$ cat config.mk
export PLATFORM = asap7
export DESIGN_NAME = fetch_buffer
export DESIGN_NICKNAME = d
export VERILOG_FILES = /design/src/rtl/fetch_buffer.sv
export SDC_FILE = /design/constraint.sdc
export NUM_CORES = 1
export LEC_CHECK = 0
export BUFFER_PORTS_ARGS = -buffer_cell BUFx4_ASAP7_75t_R
export CORE_MARGIN = 1
export CORE_UTILIZATION = 58
export CORNER = BC
export CTS_BUF_LIST = BUFx8_ASAP7_75t_R
export DETAILED_ROUTE_END_ITERATION = 8
export PLACE_DENSITY = 0.82
export SLEW_MARGIN = 10
export SYNTH_ARGS = -nofsm -noshare
export SYNTH_HDL_FRONTEND = slang
export SYNTH_SLANG_ARGS = --single-unit
$ cat constraint.sdc
# times in ps, capacitances in fF
create_clock -name clk -period 1240 [get_ports clk]
set_input_delay 248 -clock clk [delete_from_list [all_inputs] [get_ports clk]]
set_output_delay 248 -clock clk [all_outputs]
set_load 1 [all_outputs]
$ cat src/rtl/fetch_buffer.sv
// Instruction-fetch buffer: issues PC requests to imem and delivers {instr, pc} to decode.
// FETCH_BUF_PERF_EN adds the perf_stall_cnt / perf_flush_cnt counters.
module fetch_buffer #(
    parameter int unsigned DEPTH = 4,
    parameter int unsigned XLEN  = 32
) (
    input  logic            clk,
    input  logic            rst,
    input  logic [XLEN-1:0] pc,
    input  logic            flush,
    output logic            pc_en,
    output logic            imem_req_valid,
    input  logic            imem_req_ready,
    output logic [XLEN-1:0] imem_req_addr,
    input  logic            imem_rsp_valid,
    input  logic [XLEN-1:0] imem_rsp_data,
    output logic            id_valid,
    input  logic            id_ready,
    output logic [XLEN-1:0] id_instr,
    output logic [XLEN-1:0] id_pc
`ifdef FETCH_BUF_PERF_EN
    ,
    output logic [31:0]     perf_stall_cnt,
    output logic [31:0]     perf_flush_cnt
`endif
);

    localparam int unsigned PW = $clog2(DEPTH);
    localparam int unsigned UW = $clog2(DEPTH + 1);

    logic [XLEN-1:0] slot_pc    [DEPTH];
    logic [XLEN-1:0] slot_instr [DEPTH];
    logic [DEPTH-1:0] slot_alloc;
    logic [DEPTH-1:0] slot_fill;
    logic [PW-1:0]   alloc_ptr, fill_ptr, head_ptr;
    logic [UW-1:0]   used;
    // pend counts allocated-but-unfilled slots; drop_cnt counts squashed words still in flight
    logic [UW-1:0]   pend;
    logic [UW-1:0]   drop_cnt;

    logic req_fire, id_fire, rsp_keep, rsp_drop;

    always_comb begin
        imem_req_valid = ~rst & (used < UW'(DEPTH)) & (drop_cnt == '0) & ~flush;
        imem_req_addr  = pc;
        req_fire       = imem_req_valid & imem_req_ready;
        pc_en          = ~rst & (req_fire | flush);
        id_valid       = slot_alloc[head_ptr] & slot_fill[head_ptr];
        id_instr       = slot_instr[head_ptr];
        id_pc          = slot_pc[head_ptr];
        id_fire        = id_valid & id_ready;
        rsp_keep       = imem_rsp_valid & (drop_cnt == '0);
        rsp_drop       = imem_rsp_valid & (drop_cnt != '0);
    end

    always_ff @(posedge clk or posedge rst) begin
        if (rst) begin
            for (int i = 0; i < DEPTH; i++) begin
                slot_pc[i]    <= '0;
                slot_instr[i] <= '0;
            end
            slot_alloc <= '0;
            slot_fill  <= '0;
            alloc_ptr  <= '0;
            fill_ptr   <= '0;
            head_ptr   <= '0;
            used       <= '0;
            pend       <= '0;
            drop_cnt   <= '0;
        end else if (flush) begin
            // Every word still owed by memory for a live slot becomes a word to discard.
            slot_alloc <= '0;
            slot_fill  <= '0;
            alloc_ptr  <= '0;
            fill_ptr   <= '0;
            head_ptr   <= '0;
            used       <= '0;
            pend       <= '0;
            drop_cnt   <= drop_cnt + pend - UW'(imem_rsp_valid);
        end else begin
            if (req_fire) begin
                slot_pc[alloc_ptr]    <= pc;
                slot_alloc[alloc_ptr] <= 1'b1;
                slot_fill[alloc_ptr]  <= 1'b0;
                alloc_ptr             <= alloc_ptr + 1'b1;
            end
            if (rsp_keep) begin
                slot_instr[fill_ptr] <= imem_rsp_data;
                slot_fill[fill_ptr]  <= 1'b1;
                fill_ptr             <= fill_ptr + 1'b1;
            end
            if (rsp_drop) begin
                drop_cnt <= drop_cnt - 1'b1;
            end
            if (id_fire) begin
                slot_alloc[head_ptr] <= 1'b0;
                slot_fill[head_ptr]  <= 1'b0;
                head_ptr             <= head_ptr + 1'b1;
            end
            used <= used + UW'(req_fire) - UW'(id_fire);
            pend <= pend + UW'(req_fire) - UW'(rsp_keep);
        end
    end

`ifdef FETCH_BUF_PERF_EN
    always_ff @(posedge clk or posedge rst) begin
        if (rst) begin
            perf_stall_cnt <= '0;
            perf_flush_cnt <= '0;
        end else begin
            if (id_ready & ~id_valid) perf_stall_cnt <= perf_stall_cnt + 32'd1;
            if (flush)                perf_flush_cnt <= perf_flush_cnt + 32'd1;
        end
    end
`endif

endmodule
Word-level counts from Yosys, hierarchy flattened
Index checks and enable logic that the tools add are counted.
{"block": "word_totals", "input_bits": 70, "wordCells": 115, "regBits": 279, "out_inout_bits": 99}
{"block": "op_classes", "order_cmp": 12, "muxes": 42, "n_bitwise": 22, "reduce_logical": 13, "n_addsub": 10}
{"op": "128-bit bitwise mux", "count": 2}
{"op": "32-bit 2-to-1 mux", "count": 6}
{"op": "32-bit binary-select mux with 2-bit select", "count": 2}
{"op": "32-bit demux with 2-bit select", "count": 2}
{"op": "4-bit 2-to-1 mux", "count": 10}
{"op": "4-bit AND", "count": 3}
{"op": "2-bit 2-to-1 mux", "count": 6}
{"op": "3-bit 2-to-1 mux", "count": 4}
{"op": "1-bit AND", "count": 9}
{"op": "3-bit >= comparator, second input constant", "count": 3}
{"op": "2-bit by 3-bit < comparator with 1-bit output, second input constant", "count": 3}
{"op": "2-bit inverter with 3-bit output", "count": 3}
{"op": "3-bit by 1-bit subtractor with 3-bit output", "count": 3}
{"op": "4-bit inverter", "count": 2}
{"op": "4-bit OR", "count": 2}
{"op": "2-bit nonzero test", "count": 4}
{"op": "2-bit by 1-bit adder with 2-bit output, second input constant", "count": 3}
{"op": "3-bit by 1-bit adder with 3-bit output", "count": 2}
{"op": "1-bit demux with 2-bit select", "count": 3}
{"op": "2-bit by 1-bit >= comparator with 1-bit output, second input constant", "count": 3}
{"op": "3-bit by 1-bit < comparator with 1-bit output, second input constant", "count": 2}
{"op": "1-bit logical AND", "count": 5}
{"op": "1-bit 2-to-1 mux", "count": 5}
{"op": "1-bit binary-select mux with 2-bit select", "count": 2}
{"op": "8 further kinds", "count": 10}

Depth between registers and ports, before layout
Gate-level depths: netlist (run 1).
{"block": "logic_depth", "word_depth": 14, "ltp_mapped": 10, "depth_no_buf": 8}

Worst setup path after synthesis (run 1)
OpenSTA, ideal clock, no wires.
{"block": "synth_path", "path_kind": "input to output", "start": "input rst", "end": "output pc_en", "path_slack_ps": 78.7, "cell_stages": 2, "required_ps": 992.0, "arrival_ps": 913.3, "path_buffers": 0, "path_cell_list": "INVx1 > OA21x2"}
{"block": "synth_between", "elab_chain_cells": 7}
{"item": "start: declaration", "line": "8", "text": "input logic rst,"}
{"item": "1-bit inverter *", "line": "44, 47"}
{"item": "1-bit AND (3 in series)", "line": "44", "text": "imem_req_valid = ~rst & (used < UW'(DEPTH)) & (drop_cnt == '0) & ~flush;"}
{"item": "1-bit AND", "line": "46", "text": "req_fire = imem_req_valid & imem_req_ready;"}
{"item": "1-bit OR", "line": "47", "text": "pc_en = ~rst & (req_fire | flush);"}
{"item": "1-bit AND *", "line": "47"}
{"item": "end: declaration", "line": "11", "text": "output logic pc_en,"}
Mark *: on every way between the ends. The rest lies on a longest branch, timed or not.

Final worst setup path (run 1)
{"block": "layout_path", "start": "register head_ptr[0]", "end": "output id_pc[31]"}
{"block": "layout_between", "elab_chain_cells": 4}
{"item": "start: declaration", "line": "35", "text": "logic [PW-1:0] alloc_ptr, fill_ptr, head_ptr;"}
{"item": "start signal: assignment", "line": "98", "text": "head_ptr <= head_ptr + 1'b1;"}
{"item": "2-bit inverter with 3-bit output (not written as such)", "line": "50", "text": "id_pc = slot_pc[head_ptr];"}
{"item": "32-bit binary-select mux with 2-bit select", "line": "50"}
{"item": "32-bit 2-to-1 mux (not written as such) (2 in series)", "line": "50"}
{"item": "end: declaration", "line": "20", "text": "output logic [XLEN-1:0] id_pc"}
No other way between the ends. The select of a mux whose other input is x is not followed.

==> results of run 1 <==
routing by layer:
metal	wire length [um]	track usage, %
M5	127	2.52
M2	1480	27.1
M7	0	0
M4	501	2.73
M6	0	0
M3	2220	23.9
sequential cells by signal, summed over array words and instances, names as in the netlist:
signal      cells
slot_instr    128
slot_pc       128
slot_alloc      4
slot_fill       4
drop_cnt        3
pend            3
used            3
alloc_ptr       2
fill_ptr        2
head_ptr        2
cells by family (layout without fill, tap and decap cells):
group,after synthesis,count (layout),share of synthesized area [%]
AND/OR/NAND/NOR,383,383,15.8
adder cells (fa/ha/maj),3,3,0.281
AO/OA/AOI/OAI,550,550,26.4
other,1,279,0.0200
buffers and inverters,261,361,8.50
XOR/XNOR,8,8,0.588
flip-flops,279,279,48.5
critical path, delay by kind of cell (launching register included):
| kind | cells | cell delay [ps] |
|---|---|---|
| DFF | 1 | 111 |
| buffers and inverters | 4 | 157 |
| AOI/OAI and AO/OA | 2 | 71 |
power breakdown:
group	internal (mW)	switching (mW)	total (mW)	leakage [nW]
clock	0.174	0.125	0.300	7.59
sequential	0.399	0.0478	0.447	34.2
combinational	0.238	0.148	0.386	102
total	0.811	0.321	1.13	144
worst max path at each step:
stage,endpoint
2_1_floorplan,pc_en
4_1_cts,id_pc[31]
3_5_place_dp,id_pc[31]
5_1_grt,id_pc[31]
6_report,id_pc[31]
3_3_place_gp,id_pc[31]
cell usage in the layout, fill, tap and decap left out, types with 2 or more instances in the layout:
cell type    count
BUFx16f          3
OR2x2           68
BUFx8           47
AOI21x1          7
INVx3            3
AND3x1          11
OR4x1            5
OR3x1            5
NAND2x2          3
BUFx4          168
OR5x1            2
OAI21x1         64
NOR2x1          36
DFFASRHQNx1    279
AOI211x1         6
OA211x2         65
XNOR2x2          7
AND4x1           9
AO32x1           2
AO21x1         136
OR5x2            5
FAx1             3
AO211x2          3
NAND2x1        228
TIEHIx1        279
AO31x2           3
NOR3x1           2
OA21x2         262
BUFx3            9
BUFx6f           2
INVx2            3
AND2x2           7
INVx1          124
final cells by class:
| cell class | count | area, um^2 |
|---|---|---|
| fill | 1934 | 121 |
| multi-input combinational | 944 | 93.9 |
| tie | 279 | 12.2 |
| sequential | 279 | 106 |
| tap | 142 | 4.14 |
| clock inverter | 16 | 0.860 |
| clock buffer | 47 | 8.22 |
| timing repair buffer | 182 | 19.2 |
| inverter | 116 | 5.15 |
==> results.py, run 1 <==
metrics = {
    "clocking": {
        "clock_latency_ps": 63,
        "clock_path_buffers": 3,
        "cts_resized": 0,
        "clock-sinks": 279,
        "cts_tree": "built",
        "htree_num_levels": 2,
        "clkTransAtPathRegs_ps": 12,
        "cts-root-buf": "BUFx8",
        "cts_buffers": 35,
        "cts_setup_buffers": 0,
        "cts_hold_buf": 0,
    },
    "setup_path": {
        "cpPeakStageDelay_ps": 111,
        "rrSetupSlack_ps": 854,
        "crit_path_max_fanout": 89,
        "critPathKind": "reg -> out",
        "crit_required_ps": 992,
        "path_cells": "BUFx6f -> BUFx16f -> BUFx3 -> OA211x2 -> AO21x1 -> BUFx4",
        "worstReg2RegEnd": "used[2]",
        "cp-end-kind": "output port",
        "critPathArrivalTime_ps": 501,
        "reg2reg_from": "head_ptr[0]",
        "critPathLaunchType": "register",
        "critPathLaunch": "head_ptr[0]",
        "worst_path_max_delay_cell": "DFFASRHQNx1",
        "r2r_cells": 9,
    },
    "synth": {
        "synth_commonest_cells": "DFFASRHQNx1 (279), OA21x2 (262), NAND2x1 (228)",
        "synth.largest_area_cell": "DFFASRHQNx1",
        "yosys_register_bits": 279,
        "syn-mean-instance-area_um2": 0.147,
        "async_reset_ff_share_pct": 100,
        "synthDistinctLibCells": 37,
        "netlist_instances": 1485,
        "synth.area.top_cells": "DFFASRHQNx1 (48%), OA21x2 (12%), NAND2x1 (9.1%)",
        "yosys_warnings": 1,
        "yosys_most_used_dff": "DFFASRHQNx1",
        "seq_area_frac_synth_pct": 48.5,
        "synth_area_um2": 218,
        "yosysMostFrequentCell": "DFFASRHQNx1",
        "synth_top_area_share_pct": 48.5,
    },
    "placed_design": {
        "routabilityCongestion": 0.537,
        "placed_cells": 1939,
        "portBuffers": 168,
        "post-dp-hpwl_um": 2620,
        "dpl_cell_area_um2": 239,
        "dp_slack_ps": 591,
    },
    "cells_and_area": {
        "instances_no_fill": 2005,
        "postLayoutCellArea_um2": 249,
        "syn2layout_area_growth_pct": 14.3,
        "n_antenna_cell": 0,
        "drive_gt1_share_pct": 35.6,
        "fin_nets": 1910,
        "final_util_pct": 67.3,
    },
    "min_path": {
        "hp-class": "reg -> reg",
        "min_from": "slot_alloc[0]",
        "hold_path_depth": 1,
        "holdPathEnd": "slot_alloc[0]",
    },
    "floorplan": {
        "die_x_um": 21.4,
        "io_pins": 169,
        "die-area_um2": 458,
        "die_h_um": 21.4,
        "fp-row-count": 71,
        "core_um2": 371,
        "start_util_pct": 58.9,
    },
    "route": {
        "wirelength_um": 4330,
        "via_per_inst": 7.37,
        "postRouteAntennaNets": 0,
        "route.detailed.drc": 0,
        "drtIter0Drc": 276,
        "vias": 14800,
        "avgRoutedWirePerCell_um": 2.16,
        "first_pass_iters": 4,
    },
    "timing": {
        "tightest_slew_ps": 266,
        "timing.final.crit_share_pct": 60.4,
        "skew_ps": 4.62,
        "hold_viol": 0,
        "setup_violations": 0,
        "max_freq_ghz": 1.33,
        "setup_ws_ps": 491,
        "rsz0062_at_grt": "false",
        "maxSlewViolCount": 0,
        "max_slew_margin_pct": 16.7,
        "fin_hold_ws_ps": 46.5,
        "finalCriticalPeriod_ps": 749,
        "fin_tns_setup_ps": 0,
    },
    "pwr": {
        "peakVddDrop_uv": 1190,
        "powerDensity_nw_per_um2": 4540,
        "p_leak_nw": 144,
        "p_total_mw": 1.13,
    },
    "global_routing": {
        "grt_overflow": 0,
        "grt_first_pass_wirelength_um": 6960,
        "first_global_vias": 13600,
        "grt_use_total_pct": 11.5,
        "grt_max_degree": 136,
    },
    "job": {
        "maxCapViolCount": 0,
    },
    "status": {
        "status": "finished, final reports clean",
    },
}
Note: power is estimated with default switching activity, not from simulation.
==> inputs of run 2 (changes only) <==
==> constraint.sdc (replaced) <==
# times in ps, capacitances in fF
create_clock -name clk -period 715 [get_ports clk]
set_input_delay 143 -clock clk [delete_from_list [all_inputs] [get_ports clk]]
set_output_delay 143 -clock clk [all_outputs]
set_load 1 [all_outputs]
==> results.py, run 2 (synthesis results as in run 1) <==
metrics = {
    "status": {
        "status": "complete, but fails checks",
        "violations": "slew limit",
    },
    "clocking": {
        "cts_buffers": 34,
        "clock_latency_ps": 63,
        "clkTransAtPathRegs_ps": 12,
        "cts_tree": "built",
        "htree_num_levels": 2,
        "clock-sinks": 279,
        "cts_resized": 0,
        "cts_setup_buffers": 0,
        "clock_path_buffers": 3,
        "cts_hold_buf": 0,
        "cts-root-buf": "BUFx8",
    },
    "floorplan": {
        "die-area_um2": 458,
        "start_util_pct": 58.9,
        "core_um2": 371,
        "fp-row-count": 71,
        "die_h_um": 21.4,
        "die_x_um": 21.4,
        "io_pins": 169,
    },
    "placed_design": {
        "routabilityCongestion": 0.548,
        "post-dp-hpwl_um": 2560,
        "portBuffers": 168,
    },
    "setup_path": {
        "r2r_cells": 10,
        "worstReg2RegEnd": "used[2]",
        "rrSetupSlack_ps": 282,
        "critPathKind": "reg -> out",
        "critPathLaunchType": "register",
        "path_cells": "BUFx6f -> BUFx6f -> NOR3x1 -> AO211x2 -> AND2x2 -> BUFx4",
        "crit_required_ps": 572,
        "cp-end-kind": "output port",
        "path_delay_family": "buffers and inverters",
        "crit_path_max_fanout": 138,
        "worst-path-buf-inv": 3,
        "cpMostUsedCell": "BUFx6f",
        "cpPeakStageDelay_ps": 49,
        "worst_path_max_delay_cell": "BUFx6f",
        "reg2reg_from": "head_ptr[0]",
        "critPathArrivalTime_ps": 388,
    },
    "timing": {
        "tightest_slew_ps": 426,
        "skew_ps": 4.94,
        "rsz0062_at_grt": "false",
        "timing.final.crit_share_pct": 74.3,
        "setup_violations": 0,
        "maxSlewViolCount": 73,
        "max_slew_margin_pct": -33.3,
        "max_freq_ghz": 1.88,
        "fin_tns_setup_ps": 0,
        "hold_viol": 0,
        "finalCriticalPeriod_ps": 531,
    },
    "route": {
        "drtIter0Drc": 412,
        "first_pass_iters": 4,
        "wl_m2_um": 1420,
        "wl_m4_um": 554,
        "route.detailed.drc": 0,
        "dr_wl_m3_um": 2210,
        "wirelength_um": 4300,
        "via_per_inst": 7.37,
        "vias": 14700,
        "avgRoutedWirePerCell_um": 2.15,
        "postRouteAntennaNets": 0,
    },
    "pwr": {
        "pwr-share-comb_pct": 34.6,
        "seqPwrFrac_pct": 40.1,
        "p_sw_uw": 551,
        "power.share.clock_pct": 25.3,
        "p_total_mw": 1.93,
        "peakVddDrop_uv": 2190,
        "powerDensity_nw_per_um2": 7800,
        "p_int_mw": 1.38,
        "swShare_pct": 28.5,
        "p_leak_nw": 142,
    },
    "cells_and_area": {
        "mostFrequentLayoutCells": "DFFASRHQNx1 (279), TIEHIx1 (279), OA21x2 (262), NAND2x1 (228), BUFx4 (168)",
        "final_util_pct": 66.8,
        "syn2layout_area_growth_pct": 13.5,
        "n_antenna_cell": 0,
        "multi_input_area_um2": 93.9,
        "nFillCells": 1929,
        "reg_top3": "slot_instr: 128 flops, slot_pc: 128 flops",
        "drive_gt1_share_pct": 35.3,
        "ff_latch_area_um2": 106,
        "fin_nets": 1904,
    },
    "min_path": {
        "hold_path_depth": 1,
        "hp-class": "reg -> reg",
        "min_from": "slot_alloc[0]",
        "holdPathEnd": "slot_alloc[0]",
    },
    "global_routing": {
        "grt_first_pass_wirelength_um": 6870,
        "grt_max_degree": 139,
        "grt_use_total_pct": 11.3,
        "grt_overflow": 0,
        "first_global_vias": 13600,
    },
    "job": {
        "maxCapViolCount": 0,
    },
}
==> run 2: per-stage QoR <==
step / hold slack (ps) / cell area, um^2 / cells / setup slack (ps)
finish: 45.3 / 248 / 1996 / 184
floorplan: 42.6 / 230 / 1763 / 81.4
CTS: 45.2 / 248 / 1996 / 211
global route: 46.4 / 248 / 1996 / 193
detailed placement: 44.3 / 239 / 1937 / 255
global placement: 44.3 / 239 / 1937 / 256
==> run 2: how the worst max path moves through the flow <==
stage / start / endpoint / cells after the start / slack (ps)
detailed placement: flush / slot_pc[89] / 5 / 255
CTS: head_ptr[0] / id_valid / 6 / 211
global placement: flush / slot_pc[90] / 5 / 256
floorplan: rst / pc_en / 2 / 81
global route: head_ptr[0] / id_valid / 6 / 193
finish: head_ptr[0] / id_valid / 6 / 184
==> run 2: worst register-to-register path, stage by stage, from the launching register on <==
cell         delay [ps]
DFFASRHQNx1          42
BUFx6f               38
BUFx6f               79
NOR3x1              103
AOI211x1             34
OR4x1                29
AOI21x1              14
FAx1                 19
XNOR2x2              28
XNOR2x2              20
AND2x2               14
==> run 2: area by class of cell <==
cell class              instances  share of cell area, %
multi-input cells             944                   37.9
well taps                     142                   1.67
tie cells                     279                   4.93
repair buffers                177                   7.34
flip-flops and latches        279                   42.7
inverters                     116                   2.09
clock buffers                  43                   3.04
clock inverters                16                  0.324
==> run 2: power groups by stage <==
stage / sequential, mW / combinational, mW / clock (mW)
floorplan: 0.783 / 0.501 / 0
global placement: 0.783 / 0.661 / 0
detailed placement: 0.786 / 0.667 / 0
CTS: 0.774 / 0.671 / 0.491
global route: 0.781 / 0.698 / 0.510
finish: 0.775 / 0.668 / 0.489
==> run 2: routing by layer <==
metal / track usage (%) / up-vias / share of wire (%)
M6: 0 / 0 / 0
M7: 0 / - / 0
M1: - / 5322 / -
M3: 23.7 / 1087 / 51
M5: 2.42 / 0 / 2.8
M4: 3.03 / 141 / 13
M2: 26.2 / 8166 / 33
==> inputs of run 3 (changes only) <==
==> constraint.sdc (replaced) <==
# times in ps, capacitances in fF
create_clock -name clk -period 520 [get_ports clk]
set_input_delay 104 -clock clk [delete_from_list [all_inputs] [get_ports clk]]
set_output_delay 104 -clock clk [all_outputs]
set_load 1 [all_outputs]
==> results.py, run 3 (synthesis results as in run 1) <==
metrics = {
    "cells_and_area": {
        "drive_gt1_share_pct": 35.4,
        "final_util_pct": 66.9,
        "syn2layout_area_growth_pct": 13.7,
        "reg_top3": "slot_instr: 128 flops, slot_pc: 128 flops",
        "n_antenna_cell": 0,
        "mostFrequentLayoutCells": "DFFASRHQNx1 (279), TIEHIx1 (279), OA21x2 (262), NAND2x1 (228), BUFx4 (168)",
        "fin_nets": 1913,
        "instances_no_fill": 1997,
    },
    "clocking": {
        "clkTransAtPathRegs_ps": 12,
        "cts_buffers": 34,
        "clock_latency_ps": 63,
        "cts_hold_buf": 0,
        "cts_tree": "built",
        "cts_setup_buffers": 0,
        "clock-sinks": 279,
        "clock_path_buffers": 3,
        "cts-root-buf": "BUFx8",
        "htree_num_levels": 2,
        "cts_resized": 0,
    },
    "global_routing": {
        "grt_busiest_layer": "M2",
        "grt_max_degree": 132,
        "grt_use_total_pct": 11.3,
        "grt_use_m2_pct": 27.5,
        "grt_first_pass_wirelength_um": 6930,
        "grtUsagem4_pct": 2.58,
        "first_global_vias": 13500,
        "grt_overflow": 0,
        "grtUsagem3_pct": 23.3,
    },
    "timing": {
        "tightest_slew_ps": 304,
        "maxSlewViolCount": 0,
        "fin_tns_setup_ps": 0,
        "hold_viol": 0,
        "max_slew_margin_pct": 4.92,
        "rsz0062_at_grt": "false",
        "skew_ps": 5.63,
        "finalCriticalPeriod_ps": 477,
        "timing.final.crit_share_pct": 91.8,
        "max_freq_ghz": 2.10,
        "setup_violations": 0,
    },
    "status": {
        "status": "finished, final reports clean",
    },
    "setup_path": {
        "critPathKind": "reg -> out",
        "cp-endpoint": "id_pc[29]",
        "critPathLaunch": "head_ptr[0]",
        "rrSetupSlack_ps": 173,
        "path_cells": "BUFx6f -> BUFx3 -> OA211x2 -> AO21x1 -> BUFx4",
        "cpPeakStageDelay_ps": 70,
        "critPathLaunchType": "register",
        "r2r_cells": 9,
        "crit_path_max_fanout": 124,
        "cp-end-kind": "output port",
        "critPathArrivalTime_ps": 373,
        "reg2reg_from": "head_ptr[0]",
        "worst_path_max_delay_cell": "BUFx3",
        "crit_required_ps": 416,
        "worstReg2RegEnd": "used[2]",
    },
    "placed_design": {
        "portBuffers": 168,
        "placed_cells": 1945,
        "routabilityCongestion": 0.544,
        "post-dp-hpwl_um": 2640,
    },
    "route": {
        "via_per_inst": 7.42,
        "postRouteAntennaNets": 0,
        "drtIter0Drc": 266,
        "route.detailed.drc": 0,
        "wirelength_um": 4260,
        "avgRoutedWirePerCell_um": 2.13,
        "vias": 14800,
        "first_pass_iters": 4,
    },
    "pwr": {
        "p_leak_nw": 143,
        "peakVddDrop_uv": 2990,
        "p_total_mw": 2.61,
        "powerDensity_nw_per_um2": 10500,
    },
    "floorplan": {
        "fp-row-count": 71,
        "start_util_pct": 58.9,
        "io_pins": 169,
        "core_um2": 371,
        "die-area_um2": 458,
        "die_h_um": 21.4,
        "die_x_um": 21.4,
    },
    "min_path": {
        "min_from": "slot_alloc[0]",
        "hp-class": "reg -> reg",
    },
    "job": {
        "maxCapViolCount": 0,
    },
}
## run 3: changes by cell type in the layout (fill, tap and decap cells not counted), sizes merged
cell	before	now
BUF	220	225
INV	132	128
## run 3: worst min-delay path by stage
| stage | end | slack (ps) | cells after the start |
|---|---|---|---|
| final | slot_alloc[0] | 45 | 1 |
| after global placement | slot_alloc[0] | 45 | 1 |
| after CTS | slot_alloc[0] | 45 | 1 |
| after floorplan | slot_alloc[0] | 43 | 1 |
| after global routing | slot_alloc[0] | 47 | 1 |
| after detailed placement | slot_alloc[0] | 44 | 1 |
## run 3: layout make-up
class,instances,area [um^2]
flip-flops and latches,279,106
inverters,116,5.18
tie cells,279,12.2
multi-input cells,944,93.9
clock inverters,12,0.612
well taps,142,4.14
repair buffers,186,19.4
fillers,1900,123
clock buffers,39,6.82
## run 3: per-stage QoR
| stage | instance area (um^2) | worst slack (ps) | hold WS (ps) |
|---|---|---|---|
| 2_1_floorplan | 230 | 71.1 | 42.6 |
| 3_5_place_dp | 240 | 156 | 44.4 |
| 6_report | 248 | 42.7 | 45.4 |
| 5_1_grt | 248 | 56.4 | 47.1 |
| 3_3_place_gp | 240 | 162 | 44.6 |
| 4_1_cts | 248 | 92.4 | 45.3 |
## run 3: worst max-delay path: cells and delay by family, from the launching register on
family                 cells  cell delay [ps]
AOI/OAI and AO/OA          2               52
DFF                        1               48
buffers and inverters      3              117
## run 3: power by group
part	total [mW]	switching, mW	internal [mW]
sequential	1.07	0.115	0.952
combinational	0.914	0.348	0.566
clock	0.625	0.281	0.344
total	2.61	0.744	1.86
## run 3: metal layers
layer / routed length (um) / up-vias
M1: - / 5332
M2: 1490 / 8327
M3: 2160 / 1028
M4: 503 / 133
M5: 111 / 0
M6: 0 / 0
M7: 0 / -
